[config.mk]
export PLATFORM = asap7
export DESIGN_NAME = link_delay_stage_flat
export DESIGN_NICKNAME = d
export VERILOG_FILES = /design/src/rtl/link_delay_stage_pkg.sv /design/src/rtl/link_delay_stage_if.sv /design/src/rtl/link_delay_stage_pipe.sv /design/src/rtl/link_delay_stage.sv /design/src/flat_wrapper.sv
export SDC_FILE = /design/constraint.sdc
export NUM_CORES = 1
export LEC_CHECK = 0
export ABC_CLOCK_PERIOD_IN_PS = 212
export BUFFER_PORTS_ARGS = -buffer_cell BUFx2_ASAP7_75t_R
export CAP_MARGIN = 20
export CORE_MARGIN = 1.5
export CORE_UTILIZATION = 45
export CORNER = BC
export CTS_CLUSTER_DIAMETER = 20
export DETAILED_ROUTE_END_ITERATION = 10
export PLACE_DENSITY = 0.71
export SYNTH_ARGS = -nofsm -noshare
export SYNTH_HDL_FRONTEND = slang
export SYNTH_SLANG_ARGS = --single-unit
[constraint.sdc]
# times in ps, capacitances in fF
create_clock -name clk -period 212 [get_ports clk]
set_clock_uncertainty 15 [all_clocks]
set_input_delay 21.2 -clock clk [delete_from_list [all_inputs] [get_ports clk]]
set_output_delay 21.2 -clock clk [all_outputs]
set_load 3 [all_outputs]
[src/rtl/link_delay_stage_pkg.sv]
// Shared types and constants for the fixed-latency link stage (package link_pkg).
package link_pkg;

  localparam int unsigned LINK_MAX_DELAY = 8;
  localparam int unsigned LINK_DATA_W    = 8;
  // Width that holds 0..LINK_MAX_DELAY beats in flight.
  localparam int unsigned LINK_CNT_W     = $clog2(LINK_MAX_DELAY + 1);

  typedef enum logic [1:0] {
    IDLE,
    ACTIVE,
    DRAIN
  } link_state_e;

  typedef struct packed {
    logic                   valid;
    logic [LINK_DATA_W-1:0] data;
  } link_beat_t;

endpackage

[src/rtl/link_delay_stage_if.sv]
// Transmit/receive bundle of the link stage; master = transmitter/checker side, slave = the stage.
interface link_delay_stage_if
  import link_pkg::*;
#(
  parameter int unsigned DATA_W = LINK_DATA_W
);

  logic                  en;
  logic                  tx_valid;
  logic [DATA_W-1:0]     tx_data;
  logic                  rx_valid;
  logic [DATA_W-1:0]     rx_data;
  logic [7:0]            rx_seq;
  logic [LINK_CNT_W-1:0] inflight;
  logic                  busy;
  logic [15:0]           drop_cnt;

  modport master (
    output en, tx_valid, tx_data,
    input  rx_valid, rx_data, rx_seq, inflight, busy, drop_cnt
  );

  modport slave (
    input  en, tx_valid, tx_data,
    output rx_valid, rx_data, rx_seq, inflight, busy, drop_cnt
  );

endinterface

[src/rtl/link_delay_stage_pipe.sv]
// DELAY-stage beat shift register (module link_pipe); stage DELAY-1 is the output stage.
module link_pipe
  import link_pkg::*;
#(
  parameter int unsigned DELAY  = 2,
  parameter type         beat_t = link_beat_t
) (
  input  logic  clk,
  input  logic  rst,
  input  beat_t beat_i,
  output beat_t beat_o
);

  beat_t stage_q [DELAY];

  // NOTE: every stage is cleared on reset, not just the valid bits, so beats in
  // flight at reset are lost and the output data reads zero immediately after.
  always_ff @(posedge clk) begin
    if (rst) begin
      for (int i = 0; i < DELAY; i++) stage_q[i] <= '0;
    end else begin
      stage_q[0] <= beat_i;
      for (int i = 1; i < DELAY; i++) stage_q[i] <= stage_q[i-1];
    end
  end

  assign beat_o = stage_q[DELAY-1];

endmodule

[src/rtl/link_delay_stage.sv]
// Fixed-latency link stage: DELAY-cycle beat pipe plus IDLE/ACTIVE/DRAIN control and counters.
// Define LINK_DELAY_ASSERT_EN to compile in the latency/origin/occupancy assertions.
module link_delay_stage
  import link_pkg::*;
#(
  parameter int unsigned DELAY  = 2,            // legal range 1..LINK_MAX_DELAY
  parameter int unsigned DATA_W = LINK_DATA_W
) (
  input logic               clk,
  input logic               rst,
  link_delay_stage_if.slave link
);

  typedef struct packed {
    logic              valid;
    logic [DATA_W-1:0] data;
  } beat_t;

  link_state_e           state_q;
  logic [LINK_CNT_W-1:0] inflight_q, inflight_d;
  logic [7:0]            rx_seq_q;
  logic [15:0]           drop_cnt_q;
  logic                  busy_q;
  logic                  accepted;
  beat_t                 beat_in, beat_out;

  assign accepted = link.tx_valid && link.en && (state_q != DRAIN);

  // NOTE: each always_comb assigns every output before any condition, so no latch is inferred.
  always_comb begin
    beat_in.valid = accepted;
    beat_in.data  = accepted ? link.tx_data : '0;
    inflight_d    = inflight_q;
    if (accepted && !beat_out.valid)      inflight_d = inflight_q + 1'b1;
    else if (!accepted && beat_out.valid) inflight_d = inflight_q - 1'b1;
  end

  link_pipe #(
    .DELAY  (DELAY),
    .beat_t (beat_t)
  ) u_pipe (
    .clk    (clk),
    .rst    (rst),
    .beat_i (beat_in),
    .beat_o (beat_out)
  );

  // NOTE: all state here uses non-blocking assignments so every register sees
  // the pre-edge values of the others, regardless of statement order.
  always_ff @(posedge clk) begin
    if (rst) begin
      state_q    <= IDLE;
      busy_q     <= 1'b0;
      inflight_q <= '0;
      rx_seq_q   <= '0;
      drop_cnt_q <= '0;
    end else begin
      inflight_q <= inflight_d;
      if (beat_out.valid) rx_seq_q <= rx_seq_q + 8'd1;
      if (link.tx_valid && !accepted && (drop_cnt_q != 16'hFFFF))
        drop_cnt_q <= drop_cnt_q + 16'd1;

      unique case (state_q)
        IDLE: begin
          if (accepted) begin
            state_q <= ACTIVE;
            busy_q  <= 1'b1;
          end
        end
        ACTIVE: begin
          if (inflight_d == '0) begin
            state_q <= IDLE;
            busy_q  <= 1'b0;
          end else if (!link.en) begin
            state_q <= DRAIN;
          end
        end
        DRAIN: begin
          // Enable is ignored here: only an empty pipe ends the drain.
          if (inflight_d == '0) begin
            state_q <= IDLE;
            busy_q  <= 1'b0;
          end
        end
        default: begin
          state_q <= IDLE;
          busy_q  <= 1'b0;
        end
      endcase
    end
  end

  assign link.rx_valid = beat_out.valid;
  assign link.rx_data  = beat_out.data;
  assign link.rx_seq   = rx_seq_q;
  assign link.inflight = inflight_q;
  assign link.busy     = busy_q;
  assign link.drop_cnt = drop_cnt_q;

`ifdef LINK_DELAY_ASSERT_EN
  a_latency: assert property (@(posedge clk) disable iff (rst)
    accepted |-> ##DELAY link.rx_valid)
    $info("link_delay_stage: beat delivered after %0d cycles", DELAY);
  else
    $warning("link_delay_stage: accepted beat missing after %0d cycles", DELAY);

  a_origin: assert property (@(posedge clk) disable iff (rst)
    link.rx_valid |-> $past(accepted, DELAY));

  a_inflight: assert property (@(posedge clk) disable iff (rst)
    inflight_q <= LINK_CNT_W'(DELAY));
`else
  // Default build carries no checking logic; behaviour is unchanged.
`endif

endmodule

[src/flat_wrapper.sv]
// flat-port wrapper written by rule: the top's interface ports become plain ports
module link_delay_stage_flat import link_pkg::*;
#(
  parameter int unsigned DELAY  = 2,                                            
  parameter int unsigned DATA_W = LINK_DATA_W
)
  (clk, rst, link_en, link_tx_valid, link_tx_data, link_rx_valid, link_rx_data, link_rx_seq, link_inflight, link_busy, link_drop_cnt);
  link_delay_stage_if #(.DATA_W(DATA_W)) link_i ();
  input logic clk;
  input logic rst;
  input wire logic [$bits(link_i.en)-1:0] link_en;
  input wire logic [$bits(link_i.tx_valid)-1:0] link_tx_valid;
  input wire logic [$bits(link_i.tx_data)-1:0] link_tx_data;
  output wire logic [$bits(link_i.rx_valid)-1:0] link_rx_valid;
  output wire logic [$bits(link_i.rx_data)-1:0] link_rx_data;
  output wire logic [$bits(link_i.rx_seq)-1:0] link_rx_seq;
  output wire logic [$bits(link_i.inflight)-1:0] link_inflight;
  output wire logic [$bits(link_i.busy)-1:0] link_busy;
  output wire logic [$bits(link_i.drop_cnt)-1:0] link_drop_cnt;
  assign link_i.en = link_en;
  assign link_i.tx_valid = link_tx_valid;
  assign link_i.tx_data = link_tx_data;
  assign link_rx_valid = link_i.rx_valid;
  assign link_rx_data = link_i.rx_data;
  assign link_rx_seq = link_i.rx_seq;
  assign link_inflight = link_i.inflight;
  assign link_busy = link_i.busy;
  assign link_drop_cnt = link_i.drop_cnt;
  link_delay_stage #(.DELAY(DELAY), .DATA_W(DATA_W)) u_core (.clk(clk), .rst(rst), .link(link_i));
endmodule
[asap7_excerpts/config.mk]
# From asap7/config.mk (excerpt)
# A value set with ?= is a default, which the design's own settings replace.
export DONT_USE_CELLS          = *x1p*_ASAP7* *xp*_ASAP7*
export DONT_USE_CELLS          += SDF* ICG*
export IO_PLACER_H             ?= M4
export IO_PLACER_V             ?= M5
export MIN_ROUTING_LAYER       ?= M2
export MIN_CLK_ROUTING_LAYER   ?= M4
export MAX_ROUTING_LAYER       ?= M7
[asap7_excerpts/tech.lef]
# From asap7/lef/asap7_tech_1x_201209.lef (excerpt)
LAYER M2
  TYPE ROUTING ;
  DIRECTION HORIZONTAL ;
  WIDTH 0.018 ;
  PITCH 0.045 0.036 ;
END M2
LAYER M3
  TYPE ROUTING ;
  DIRECTION VERTICAL ;
  PITCH 0.036 ;
  WIDTH 0.018 ;
END M3
LAYER M4
  TYPE ROUTING ;
  DIRECTION HORIZONTAL ;
  PITCH 0.048 ;
  WIDTH 0.024 ;
END M4
LAYER M5
  TYPE ROUTING ;
  DIRECTION VERTICAL ;
  PITCH 0.048 ;
  WIDTH 0.024 ;
END M5
LAYER M6
  TYPE ROUTING ;
  DIRECTION HORIZONTAL ;
  PITCH 0.064 ;
  WIDTH 0.032 ;
END M6
LAYER M7
  TYPE ROUTING ;
  DIRECTION VERTICAL ;
  PITCH 0.064 ;
  WIDTH 0.032 ;
  TYPE ROUTING ;
  DIRECTION VERTICAL ;
END M7
# From asap7/lef/asap7sc7p5t_28_R_1x_220121a.lef (excerpt)
SITE asap7sc7p5t
  CLASS CORE ;
  SIZE 0.054 BY 0.270 ;
END asap7sc7p5t
[asap7_excerpts/setRC.tcl]
# From asap7/setRC.tcl (excerpt)
# Resistance in kohm and capacitance in fF, per um of wire. Final timing uses extracted values instead.
set_layer_rc -layer M2 -resistance 4.62311E-02 -capacitance 1.84542E-01
set_layer_rc -layer M3 -resistance 3.63251E-02 -capacitance 1.53955E-01
set_layer_rc -layer M4 -resistance 2.03083E-02 -capacitance 1.89434E-01
set_layer_rc -layer M5 -resistance 1.93005E-02 -capacitance 1.71593E-01
set_layer_rc -layer M6 -resistance 1.18619E-02 -capacitance 1.76146E-01
set_layer_rc -layer M7 -resistance 1.25311E-02 -capacitance 1.47030E-01
set_wire_rc -signal -resistance 3.23151E-02 -capacitance 1.73323E-01
set_wire_rc -clock -resistance 5.13971E-02 -capacitance 1.44549E-01
[asap7_excerpts/cells.lib]
/* Excerpt of the cell library that the flow read, with its values unchanged. It holds, for a
   selection of cell families, the type with the most instances after synthesis of the first run. It
   also covers part of the worst setup path after layout of the first run. Some of that path's arcs
   have their delay table, with only the index points near the path's slews and loads. All files
   have the units and conditions of the first. Everything else is left out. */
/* asap7/lib/NLDM/asap7sc7p5t_INVBUF_RVT_FF_nldm_220122.lib.gz */
library (asap7sc7p5t_INVBUF_RVT_FF_nldm_211120) {
  delay_model : table_lookup;
  capacitive_load_unit (1,ff);
  leakage_power_unit : "1pW";
  time_unit : "1ps";
  voltage_unit : "1V";
  nom_temperature : 0;
  nom_voltage : 0.77;
  operating_conditions (PVT_0P77V_0C) {
    process : 1;
    temperature : 0;
    voltage : 0.77;
  }
  lu_table_template (delay_template_7x7_x1) {
    variable_1 : input_net_transition;
    variable_2 : total_output_net_capacitance;
  }
  cell (BUFx6f_ASAP7_75t_R) {
    area : 0.1458;
    pin (Y) {
      direction : output;
      function : "A";
      max_capacitance : 184.32;
      timing () {
        related_pin : "A";
        timing_sense : positive_unate;
        timing_type : combinational;
        cell_rise (delay_template_7x7_x1) {
          index_1 ("10, 20");
          index_2 ("5.76, 11.52");
          values ( \
            "14.4453, 17.3573", \
            "17.0001, 19.9247" \
          );
        }
      }
    }
    pin (A) {
      direction : input;
      capacitance : 1.33316;
      rise_capacitance : 1.33316;
      fall_capacitance : 1.32962;
    }
  }
  cell (INVx1_ASAP7_75t_R) {
    area : 0.04374;
    leakage_power () {
      value : 32.6162;
    }
    pin (Y) {
      direction : output;
      function : "!A";
      max_capacitance : 46.08;
    }
    pin (A) {
      direction : input;
      capacitance : 0.683716;
      rise_capacitance : 0.683678;
      fall_capacitance : 0.683716;
    }
  }
  cell (INVx2_ASAP7_75t_R) {
    area : 0.05832;
    pin (Y) {
      direction : output;
      function : "!A";
      max_capacitance : 92.16;
      timing () {
        related_pin : "A";
        timing_sense : negative_unate;
        timing_type : combinational;
        cell_rise (delay_template_7x7_x1) {
          index_1 ("20, 40");
          index_2 ("1.44, 2.88");
          values ( \
            "8.25895, 11.2629", \
            "10.978, 14.9511" \
          );
        }
      }
    }
    pin (A) {
      direction : input;
      capacitance : 1.32045;
      rise_capacitance : 1.31949;
      fall_capacitance : 1.32045;
    }
  }
}
/* asap7/lib/NLDM/asap7sc7p5t_OA_RVT_FF_nldm_211120.lib.gz */
library (asap7sc7p5t_OA_RVT_FF_nldm_211120) {
  lu_table_template (delay_template_7x7_x1) {
    variable_1 : input_net_transition;
    variable_2 : total_output_net_capacitance;
  }
  cell (OA21x2_ASAP7_75t_R) {
    area : 0.10206;
    pin (Y) {
      direction : output;
      function : "(A1 * B) + (A2 * B)";
      max_capacitance : 92.16;
      timing () {
        related_pin : "A2";
        timing_sense : positive_unate;
        timing_type : combinational;
        cell_rise (delay_template_7x7_x1) {
          index_1 ("10, 20");
          index_2 ("1.44, 2.88");
          values ( \
            "16.5926, 19.1316", \
            "19.3188, 21.8512" \
          );
        }
      }
    }
    pin (A1) {
      direction : input;
      capacitance : 0.618357;
      rise_capacitance : 0.61012;
      fall_capacitance : 0.618357;
    }
    pin (A2) {
      direction : input;
      capacitance : 0.64849;
      rise_capacitance : 0.64849;
      fall_capacitance : 0.648421;
    }
    pin (B) {
      direction : input;
      capacitance : 0.636321;
      rise_capacitance : 0.636321;
      fall_capacitance : 0.629252;
    }
  }
}
/* asap7/lib/NLDM/asap7sc7p5t_SIMPLE_RVT_FF_nldm_211120.lib.gz */
library (asap7sc7p5t_SIMPLE_RVT_FF_nldm_250407) {
  lu_table_template (delay_template_7x7) {
    variable_1 : input_net_transition;
    variable_2 : total_output_net_capacitance;
  }
  cell (AND5x1_ASAP7_75t_R) {
    area : 0.11664;
    pin (Y) {
      direction : output;
      function : "(A * B * C * D * E)";
      max_capacitance : 368.64;
      timing () {
        related_pin : "E";
        timing_sense : positive_unate;
        timing_type : combinational;
        cell_rise (delay_template_7x7) {
          index_1 ("10, 20, 40");
          index_2 ("5.76, 11.52");
          values ( \
            "43.8972, 59.8088", \
            "44.9093, 60.8201", \
            "46.409, 62.3741" \
          );
        }
      }
    }
    pin (A) {
      direction : input;
      capacitance : 0.565781;
      rise_capacitance : 0.563914;
      fall_capacitance : 0.565781;
    }
    pin (B) {
      direction : input;
      capacitance : 0.521039;
      rise_capacitance : 0.521039;
      fall_capacitance : 0.510908;
    }
    pin (C) {
      direction : input;
      capacitance : 0.519626;
      rise_capacitance : 0.519626;
      fall_capacitance : 0.508592;
    }
    pin (D) {
      direction : input;
      capacitance : 0.519304;
      rise_capacitance : 0.519304;
      fall_capacitance : 0.507665;
    }
    pin (E) {
      direction : input;
      capacitance : 0.560405;
      rise_capacitance : 0.560405;
      fall_capacitance : 0.547897;
    }
  }
  cell (NOR2x1_ASAP7_75t_R) {
    area : 0.08748;
    cell_leakage_power : 45.8729;
    leakage_power () {
      value : 45.8729;
    }
    pin (Y) {
      direction : output;
      function : "(!A * !B)";
      max_capacitance : 46.08;
    }
    pin (A) {
      direction : input;
      capacitance : 1.08944;
      rise_capacitance : 1.05275;
      fall_capacitance : 1.08944;
    }
    pin (B) {
      direction : input;
      capacitance : 1.10419;
      rise_capacitance : 1.10419;
      fall_capacitance : 1.10223;
    }
  }
  cell (OR4x1_ASAP7_75t_R) {
    area : 0.10206;
    pin (Y) {
      direction : output;
      function : "(A) + (B) + (C) + (D)";
      max_capacitance : 46.08;
      timing () {
        related_pin : "D";
        timing_sense : positive_unate;
        timing_type : combinational;
        cell_fall (delay_template_7x7) {
          index_1 ("10, 20, 40");
          index_2 ("2.88, 5.76, 11.52");
          values ( \
            "33.85, 41.7729, 55.8902", \
            "35.3639, 43.2724, 57.4055", \
            "37.8695, 45.8455, 59.9948" \
          );
        }
      }
    }
    pin (A) {
      direction : input;
      capacitance : 0.65693;
      rise_capacitance : 0.65693;
      fall_capacitance : 0.65538;
    }
    pin (B) {
      direction : input;
      capacitance : 0.613645;
      rise_capacitance : 0.602144;
      fall_capacitance : 0.613645;
    }
    pin (C) {
      direction : input;
      capacitance : 0.612334;
      rise_capacitance : 0.599666;
      fall_capacitance : 0.612334;
    }
    pin (D) {
      direction : input;
      capacitance : 0.630443;
      rise_capacitance : 0.61667;
      fall_capacitance : 0.630443;
    }
  }
}
/* asap7/lib/NLDM/asap7sc7p5t_SEQ_RVT_FF_nldm_220123.lib */
library (asap7sc7p5t_SEQ_RVT_FF_nldm_220123) {
  cell (DFFHQNx1_ASAP7_75t_R) {
    area : 0.2916;
    leakage_power () {
      value : 150.698;
    }
    pin (QN) {
      direction : output;
      function : "IQN";
      max_capacitance : 46.08;
    }
    pin (CLK) {
      direction : input;
      capacitance : 0.52201;
      rise_capacitance : 0.517449;
      fall_capacitance : 0.52201;
    }
    pin (D) {
      direction : input;
      capacitance : 0.62135;
      rise_capacitance : 0.62135;
      fall_capacitance : 0.619256;
    }
    ff (IQN,IQNN) {
      clocked_on : "CLK";
      next_state : "!D";
    }
  }
}
The excerpt's cells in the synthesized netlist of the first run --
Cells by type:
- DFFHQNx1 | count 49, area 14.288 um^2
- INVx1 | count 46, area 2.012 um^2
- NOR2x1 | count 21, area 1.837 um^2
- OR4x1 | count 6, area 0.612 um^2
- AND5x1 | count 5, area 0.583 um^2
- OA21x2 | count 5, area 0.510 um^2
- BUFx6f | count 2, area 0.292 um^2
- types not in the excerpt (24) | count 118, area 12.203 um^2
- total | count 252, area 32.338 um^2

Cell delays on the worst setup path of the routed design of the first run --
Loads are pin plus wire capacitance. Wire resistance can move a delay away from a plain table lookup.
Start of the path: path type register -> register, clock arrival at the launching flip-flop 40.8 ps
Arc by arc:
- DFFHQNx1 | pins CLK->QN, edges rise->fall, wire delay to the input 0.0 ps, input transition 30.7 ps, fanout 2, output load 1.50 fF, arc delay 42.4 ps
- OR4x1 | pins D->Y, edges fall->fall, wire delay to the input 0.1 ps, input transition 17.7 ps, fanout 3, output load 3.00 fF, arc delay 35.2 ps
- INVx2 | pins A->Y, edges fall->rise, wire delay to the input 0.2 ps, input transition 21.9 ps, fanout 3, output load 2.03 fF, arc delay 9.7 ps
- AND5x1 | pins E->Y, edges rise->rise, wire delay to the input 0.1 ps, input transition 11.8 ps, fanout 1, output load 1.76 fF, arc delay 33.0 ps
- BUFx6f | pins A->Y, edges rise->rise, wire delay to the input 0.2 ps, input transition 17.9 ps, fanout 11, output load 9.83 fF, arc delay 18.0 ps
- AND5x2 | pins D->Y, edges rise->rise, wire delay to the input 1.4 ps, input transition 14.8 ps, fanout 1, output load 0.69 fF, arc delay 29.5 ps
- OA21x2 | pins A2->Y, edges rise->rise, wire delay to the input 0.0 ps, input transition 10.3 ps, fanout 1, output load 0.74 fF, arc delay 15.4 ps
At the end point: arrival time 226.2 ps, required time 230.2 ps, path slack 4.0 ps

==> results.py, run 1 <==
metrics = {
    "status": {
        "status": "finished, final reports clean",
    },
    "logic_synthesis": {
        "synth_cells": 252,
        "yosys_warnings": 1,
        "synth_area_per_cell_um2": 0.128,
        "synth_cell_type_count": 31,
        "synth.net_count": 264,
        "ys_seq_area_frac": 0.442,
        "synth_area_um2": 32.3,
        "async_flop_share": 0,
        "synth-main-ff-cell": "DFFHQNx1",
        "ys_seq_elements": 49,
    },
    "worst_setup_path": {
        "worstPathRequired_ps": 230,
        "rrSetupSlack_ps": 4,
        "r2r_cells": 6,
        "startpoint_type": "flip-flop",
        "cp.arrival_ps": 226,
        "crit_path_end_kind": "flip-flop",
        "critPathKind": "flip-flop to flip-flop",
        "reg2reg_to": "u_core.link.drop_cnt[9]$_SDFFE_PP0P_",
        "crit_fanout": 11,
        "r2r_start": "u_core.link.drop_cnt[3]$_SDFFE_PP0P_",
    },
    "layout": {
        "layout-drive-gt1-share": 0.463,
        "final_nets": 352,
        "final_cell_mix": "BUFx2, DFFHQNx1, INVx1",
        "final_util": 0.609,
        "antenna_cells": 0,
        "mostFrequentLayoutCell": "BUFx2",
        "synthToLayoutAreaGrowth_pct": 28.4,
        "final_cells": 401,
    },
    "global_routing": {
        "grt_remaining_overflow": 0,
        "grt_usage": 0.0549,
        "grt_pass1_wl_um": 976,
        "grt_pass1_vias": 2197,
        "grt_max_degree": 19,
    },
    "place": {
        "place_congestion": 0.521,
        "dp.cells": 364,
        "detailedPlace.worstSlack_ps": 0.718,
        "hpwl_um": 440,
        "portBuffers": 49,
    },
    "floorplanning": {
        "io_pins": 50,
        "die_w_um": 11.5,
        "initial_core_util": 0.474,
        "die-area_um2": 132,
        "rows": 30,
        "coreArea_um2": 68.2,
        "die_h_um": 11.5,
    },
    "sta": {
        "tns_ps": 0,
        "layout_setup_ws_ps": 4.00,
        "max_slew.worst_pin.slew_ps": 53.2,
        "slew_headroom": 0.834,
        "fin_crit_sh": 0.981,
        "hold_viol": 0,
        "final-setup-viol-count": 0,
        "drv_slew": 0,
        "max_freq_ghz": 4.81,
        "rsz0062_at_grt": "false",
        "fin_crit_ps": 208,
    },
    "clock_tree": {
        "clk_path_buf_depth": 2,
        "cts_made_buffers": 5,
        "cts_tree": "done",
        "clkSlewWorstSetupHoldPaths_ps": 31,
        "cts_num_sinks": 49,
        "clkLatencyLatePin_ps": 41,
        "root_buffer": "BUFx2",
        "cts_max_level": 2,
    },
    "job": {
        "cap_violations": 0,
    },
    "routing": {
        "ant_nets": 0,
        "drt-vias-per-instance": 5.75,
        "vias": 2307,
        "wl_per_cell_um": 1.44,
        "routed_wl_um": 579,
        "drc": 0,
        "drt_iter0_drc": 35,
        "firstDrtPassIters": 3,
    },
    "hold_path": {
        "hold_path_depth": 5,
        "min_from": "link_tx_valid",
        "hold_path_class": "input port to flip-flop",
        "min_to": "u_core.link.drop_cnt[5]$_SDFFE_PP0P_",
    },
    "power": {
        "power.leakage_uw": 0.0273,
        "p_total_uw": 653,
        "vdd_drop_max_v": 0.00433,
        "power.density_nw_per_um2": 15700,
    },
}
-- where the power goes --
group,switching [uW],internal (uW)
combinational,38.8,40.8
clock,108,102
sequential,5.78,357
total,153,500
-- critical path, cell delays in order, from the launching register on --
cell      delay, ps
DFFHQNx1         42
OR4x1            35
INVx2            10
AND5x1           33
BUFx6f           18
AND5x2           30
OA21x2           15
-- sequential cells by signal (all words and copies together), names as in the netlist --
name / count
u_core.link.busy: 1
u_core.link.inflight: 4
u_core.link.drop_cnt: 16
u_core.link.rx_seq: 8
u_core.u_pipe.stage_q: 18
u_core.state_q: 2
-- routing by layer --
metal,vias up,track usage,wire length [um]
M1,992,-,-
M2,1177,0.121,227
M5,0,0.0182,25
M4,33,0.0224,50
M6,0,0,0
M3,105,0.106,276
M7,-,0,0
-- worst max-delay path by stage --
| stage | startpoint | end | slack, ps | cells past startpoint |
|---|---|---|---|---|
| floorplan | u_core.link.drop_cnt[7]$_SDFFE_PP0P_ | u_core.link.drop_cnt[2]$_SDFFE_PP0P_ | -16 | 7 |
| global placement | u_core.link.drop_cnt[7]$_SDFFE_PP0P_ | u_core.link.drop_cnt[2]$_SDFFE_PP0P_ | 3 | 5 |
| detailed placement | u_core.link.drop_cnt[7]$_SDFFE_PP0P_ | u_core.link.drop_cnt[2]$_SDFFE_PP0P_ | 0.7 | 5 |
| CTS | u_core.link.drop_cnt[1]$_SDFFE_PP0P_ | u_core.link.drop_cnt[9]$_SDFFE_PP0P_ | 2 | 6 |
| global route | u_core.link.drop_cnt[1]$_SDFFE_PP0P_ | u_core.link.drop_cnt[9]$_SDFFE_PP0P_ | 0.01 | 6 |
| finish | u_core.link.drop_cnt[3]$_SDFFE_PP0P_ | u_core.link.drop_cnt[9]$_SDFFE_PP0P_ | 4 | 6 |
-- Yosys cell counts, drive strengths merged, types with 5 or more instances --
library cell / instances / area share
AND2: 18 / 0.049
AND3: 14 / 0.038
AND5: 5 / 0.018
AO21: 12 / 0.032
BUF: 19 / 0.048
DFFHQN: 49 / 0.44
INV: 46 / 0.062
NOR2: 21 / 0.057
OA21: 5 / 0.016
OA211: 7 / 0.025
OAI21: 6 / 0.022
OR3: 10 / 0.028
OR4: 7 / 0.023
XNOR2: 7 / 0.035
-- cells by family (layout without fill, tap and decap cells) --
logic type / after synthesis / after routing / share of synthesized area
AND/OR/NAND/NOR: 86 / 86 / 0.246
AO/OA/AOI/OAI: 44 / 44 / 0.163
flip-flops: 49 / 49 / 0.442
XOR/XNOR: 8 / 8 / 0.0397
buffers and inverters: 65 / 154 / 0.110
-- stage by stage --
stage	hold WS, ps	cell area (um^2)
after floorplan	9.16	32.8
after global placement	17.8	38.5
after detailed placement	18.1	38.5
after CTS	5.15	41.3
after global routing	6.30	41.5
final	6.62	41.5
-- area by class of cell --
cell class	count	area, um^2
fillers	375	26.7
multi-input cells	138	14.9
flip-flops and latches	49	14.3
repair buffers	100	7.70
inverters	46	2.03
well taps	60	1.75
clock buffers	8	0.904
-- timing repair --
action                                  in CTS  in global routing
pin swaps                                    2                  3
gates cloned                                 0                  0
setup buffers                                0                  2
endpoints found under the setup margin       1                  5
gates resized for setup                      0                  1
hold buffers                                27                  0
hold endpoints to repair                    23                  0
(Power assumes the default switching activity.)
==> run 2, diff against run 1 <==
- PLACE_DENSITY: 0.71 -> 0.75
==> run 2 against run 1 <==
Worst hold slack lost 4.5 ps. Cell area shrank 0.11%. Fmax shrank 1.0%. Sequential share of layout area is essentially flat. First-iteration DRC count grew 110%. Sequential cell count is the same. Clock power shrank 27%. Critical path depth is the same. Via count grew 2.0%. Critical path type unchanged. Critical endpoint is now u_core.link.drop_cnt[0]$_SDFFE_PP0P_.
==> results.py, run 2 (synthesis gave the netlist of run 1 again) <==
metrics = {
    "floorplanning": {
        "die_w_um": 11.5,
        "initial_core_util": 0.474,
        "die-area_um2": 132,
        "rows": 30,
        "die_h_um": 11.5,
        "io_pins": 50,
        "coreArea_um2": 68.2,
    },
    "sta": {
        "drv_slew": 0,
        "fin_crit_sh": 0.991,
        "max_freq_ghz": 4.76,
        "fin_crit_ps": 210,
        "final-setup-viol-count": 0,
        "slew_headroom": 0.833,
        "hold_viol": 0,
        "hold_ws_ps": 2.16,
        "rsz0062_at_grt": "true",
        "max_slew.worst_pin.slew_ps": 53.4,
        "layout_setup_ws_ps": 1.90,
    },
    "layout": {
        "largest_register": "u_core.u_pipe.stage_q",
        "antenna_cells": 0,
        "mostFrequentLayoutCell": "BUFx2",
        "final_cell_mix": "BUFx2, DFFHQNx1, INVx1",
        "layout-drive-gt1-share": 0.466,
        "synthToLayoutAreaGrowth_pct": 28.3,
        "largest_reg_flops": 18,
        "final_nets": 354,
        "fill_cells": 367,
    },
    "job": {
        "cap_violations": 0,
    },
    "power": {
        "power.density_nw_per_um2": 14500,
        "vdd_drop_max_v": 0.00413,
        "power.leakage_uw": 0.0273,
    },
    "worst_setup_path": {
        "worst_path_largest_cell_delay_ps": 42,
        "worstPathRequired_ps": 233,
        "cp_cell_sequence": "OR4x2 > OR4x1 > OA211x2 > BUFx6f > AOI21x1 > OA21x2",
        "crit_fanout": 6,
        "cp.arrival_ps": 231,
        "startpoint_type": "flip-flop",
        "cp-startpoint": "u_core.link.drop_cnt[7]$_SDFFE_PP0P_",
        "r2r_start": "u_core.link.drop_cnt[7]$_SDFFE_PP0P_",
        "critPathKind": "flip-flop to flip-flop",
        "rrSetupSlack_ps": 2,
        "crit_path_end_kind": "flip-flop",
        "cp_slowest_cell": "DFFHQNx1",
    },
    "clock_tree": {
        "clkLatencyLatePin_ps": 42,
        "cts_tree": "done",
        "cts_max_level": 2,
        "clk_path_buf_depth": 2,
        "cts_num_sinks": 49,
        "root_buffer": "BUFx2",
        "cts_made_buffers": 5,
        "clkSlewWorstSetupHoldPaths_ps": 32,
    },
    "routing": {
        "vias": 2353,
        "drt-vias-per-instance": 5.84,
        "drt_iter0_drc": 75,
        "wl_per_cell_um": 1.47,
        "ant_nets": 0,
        "drc": 0,
        "firstDrtPassIters": 4,
        "routed_wl_um": 591,
    },
    "global_routing": {
        "grt_usage": 0.0561,
        "grt_remaining_overflow": 0,
        "grt_pass1_vias": 2277,
        "grt_max_degree": 14,
        "grt_pass1_wl_um": 1010,
    },
    "place": {
        "detailedPlace.worstSlack_ps": 1.56,
        "portBuffers": 49,
        "place_congestion": 0.524,
        "hpwl_um": 440,
    },
    "hold_path": {
        "min_from": "rst",
        "hold_path_class": "input port to flip-flop",
    },
    "status": {
        "status": "finished, final reports clean",
    },
}
==> run 2: layer usage <==
metal	up-vias	track usage	share of wire	wire, um
M7	-	0	0	0
M6	0	0	0	0
M1	997	-	-	-
M2	1208	0.121	0.41	241
M3	114	0.110	0.48	285
M4	34	0.0248	0.073	43
M5	0	0.0173	0.034	20
==> run 2: timing repair <==
item                       CTS  global route
setup buffers                0             3
hold buffers                28             0
hold endpoints to repair    15             0
setup endpoints to repair    0             3
gates resized for setup      0             1
==> run 2: path summary, 6_finish.rpt <==
check / end / depth (start not counted)
worst max-delay path: u_core.link.drop_cnt[0]$_SDFFE_PP0P_ / 6
worst min-delay path: u_core.u_pipe.stage_q[0][11]$_SDFF_PP0_ / 4
worst max register to register: u_core.link.drop_cnt[0]$_SDFFE_PP0P_ / 6
worst min register to register: u_core.u_pipe.stage_q[0][17]$_SDFF_PP0_ / 1
==> run 2: worst max-delay path, delay by kind of cell (launching register included) <==
kind | cells | cell delay (ps)
buffers and inverters | 1 | 18
flip-flops | 1 | 42
AND/OR/NAND/NOR | 2 | 66
AO/OA/AOI/OAI | 3 | 61
==> run 2: layout make-up <==
type                    instances  area (um^2)  area share
inverters                      46         2.03      0.0489
well taps                      60         1.75      0.0422
clock buffers                   8        0.583      0.0141
repair buffers                102         7.98       0.192
multi-input cells             138         14.9       0.358
flip-flops and latches         49         14.3       0.344
==> run 2: stage by stage <==
stage	util	TNS, ps	power [uW]	cell area (um^2)	std cells
global placement	0.564	0	447	38.5	364
global route	0.608	-1.23	615	41.5	403
detailed placement	0.564	0	448	38.5	364
floorplan	-	-80.8	431	32.8	252
finish	0.608	0	599	41.5	403
CTS	0.602	0	601	41.1	400
==> run 2: power breakdown <==
group,switching (uW),leakage (uW),total (uW),internal (uW)
Clock,105,0.000348,155,50.0
Combinational,39.5,0.0189,81.5,42.0
Sequential,5.73,0.00805,363,357
Total,150,0.0273,599,449
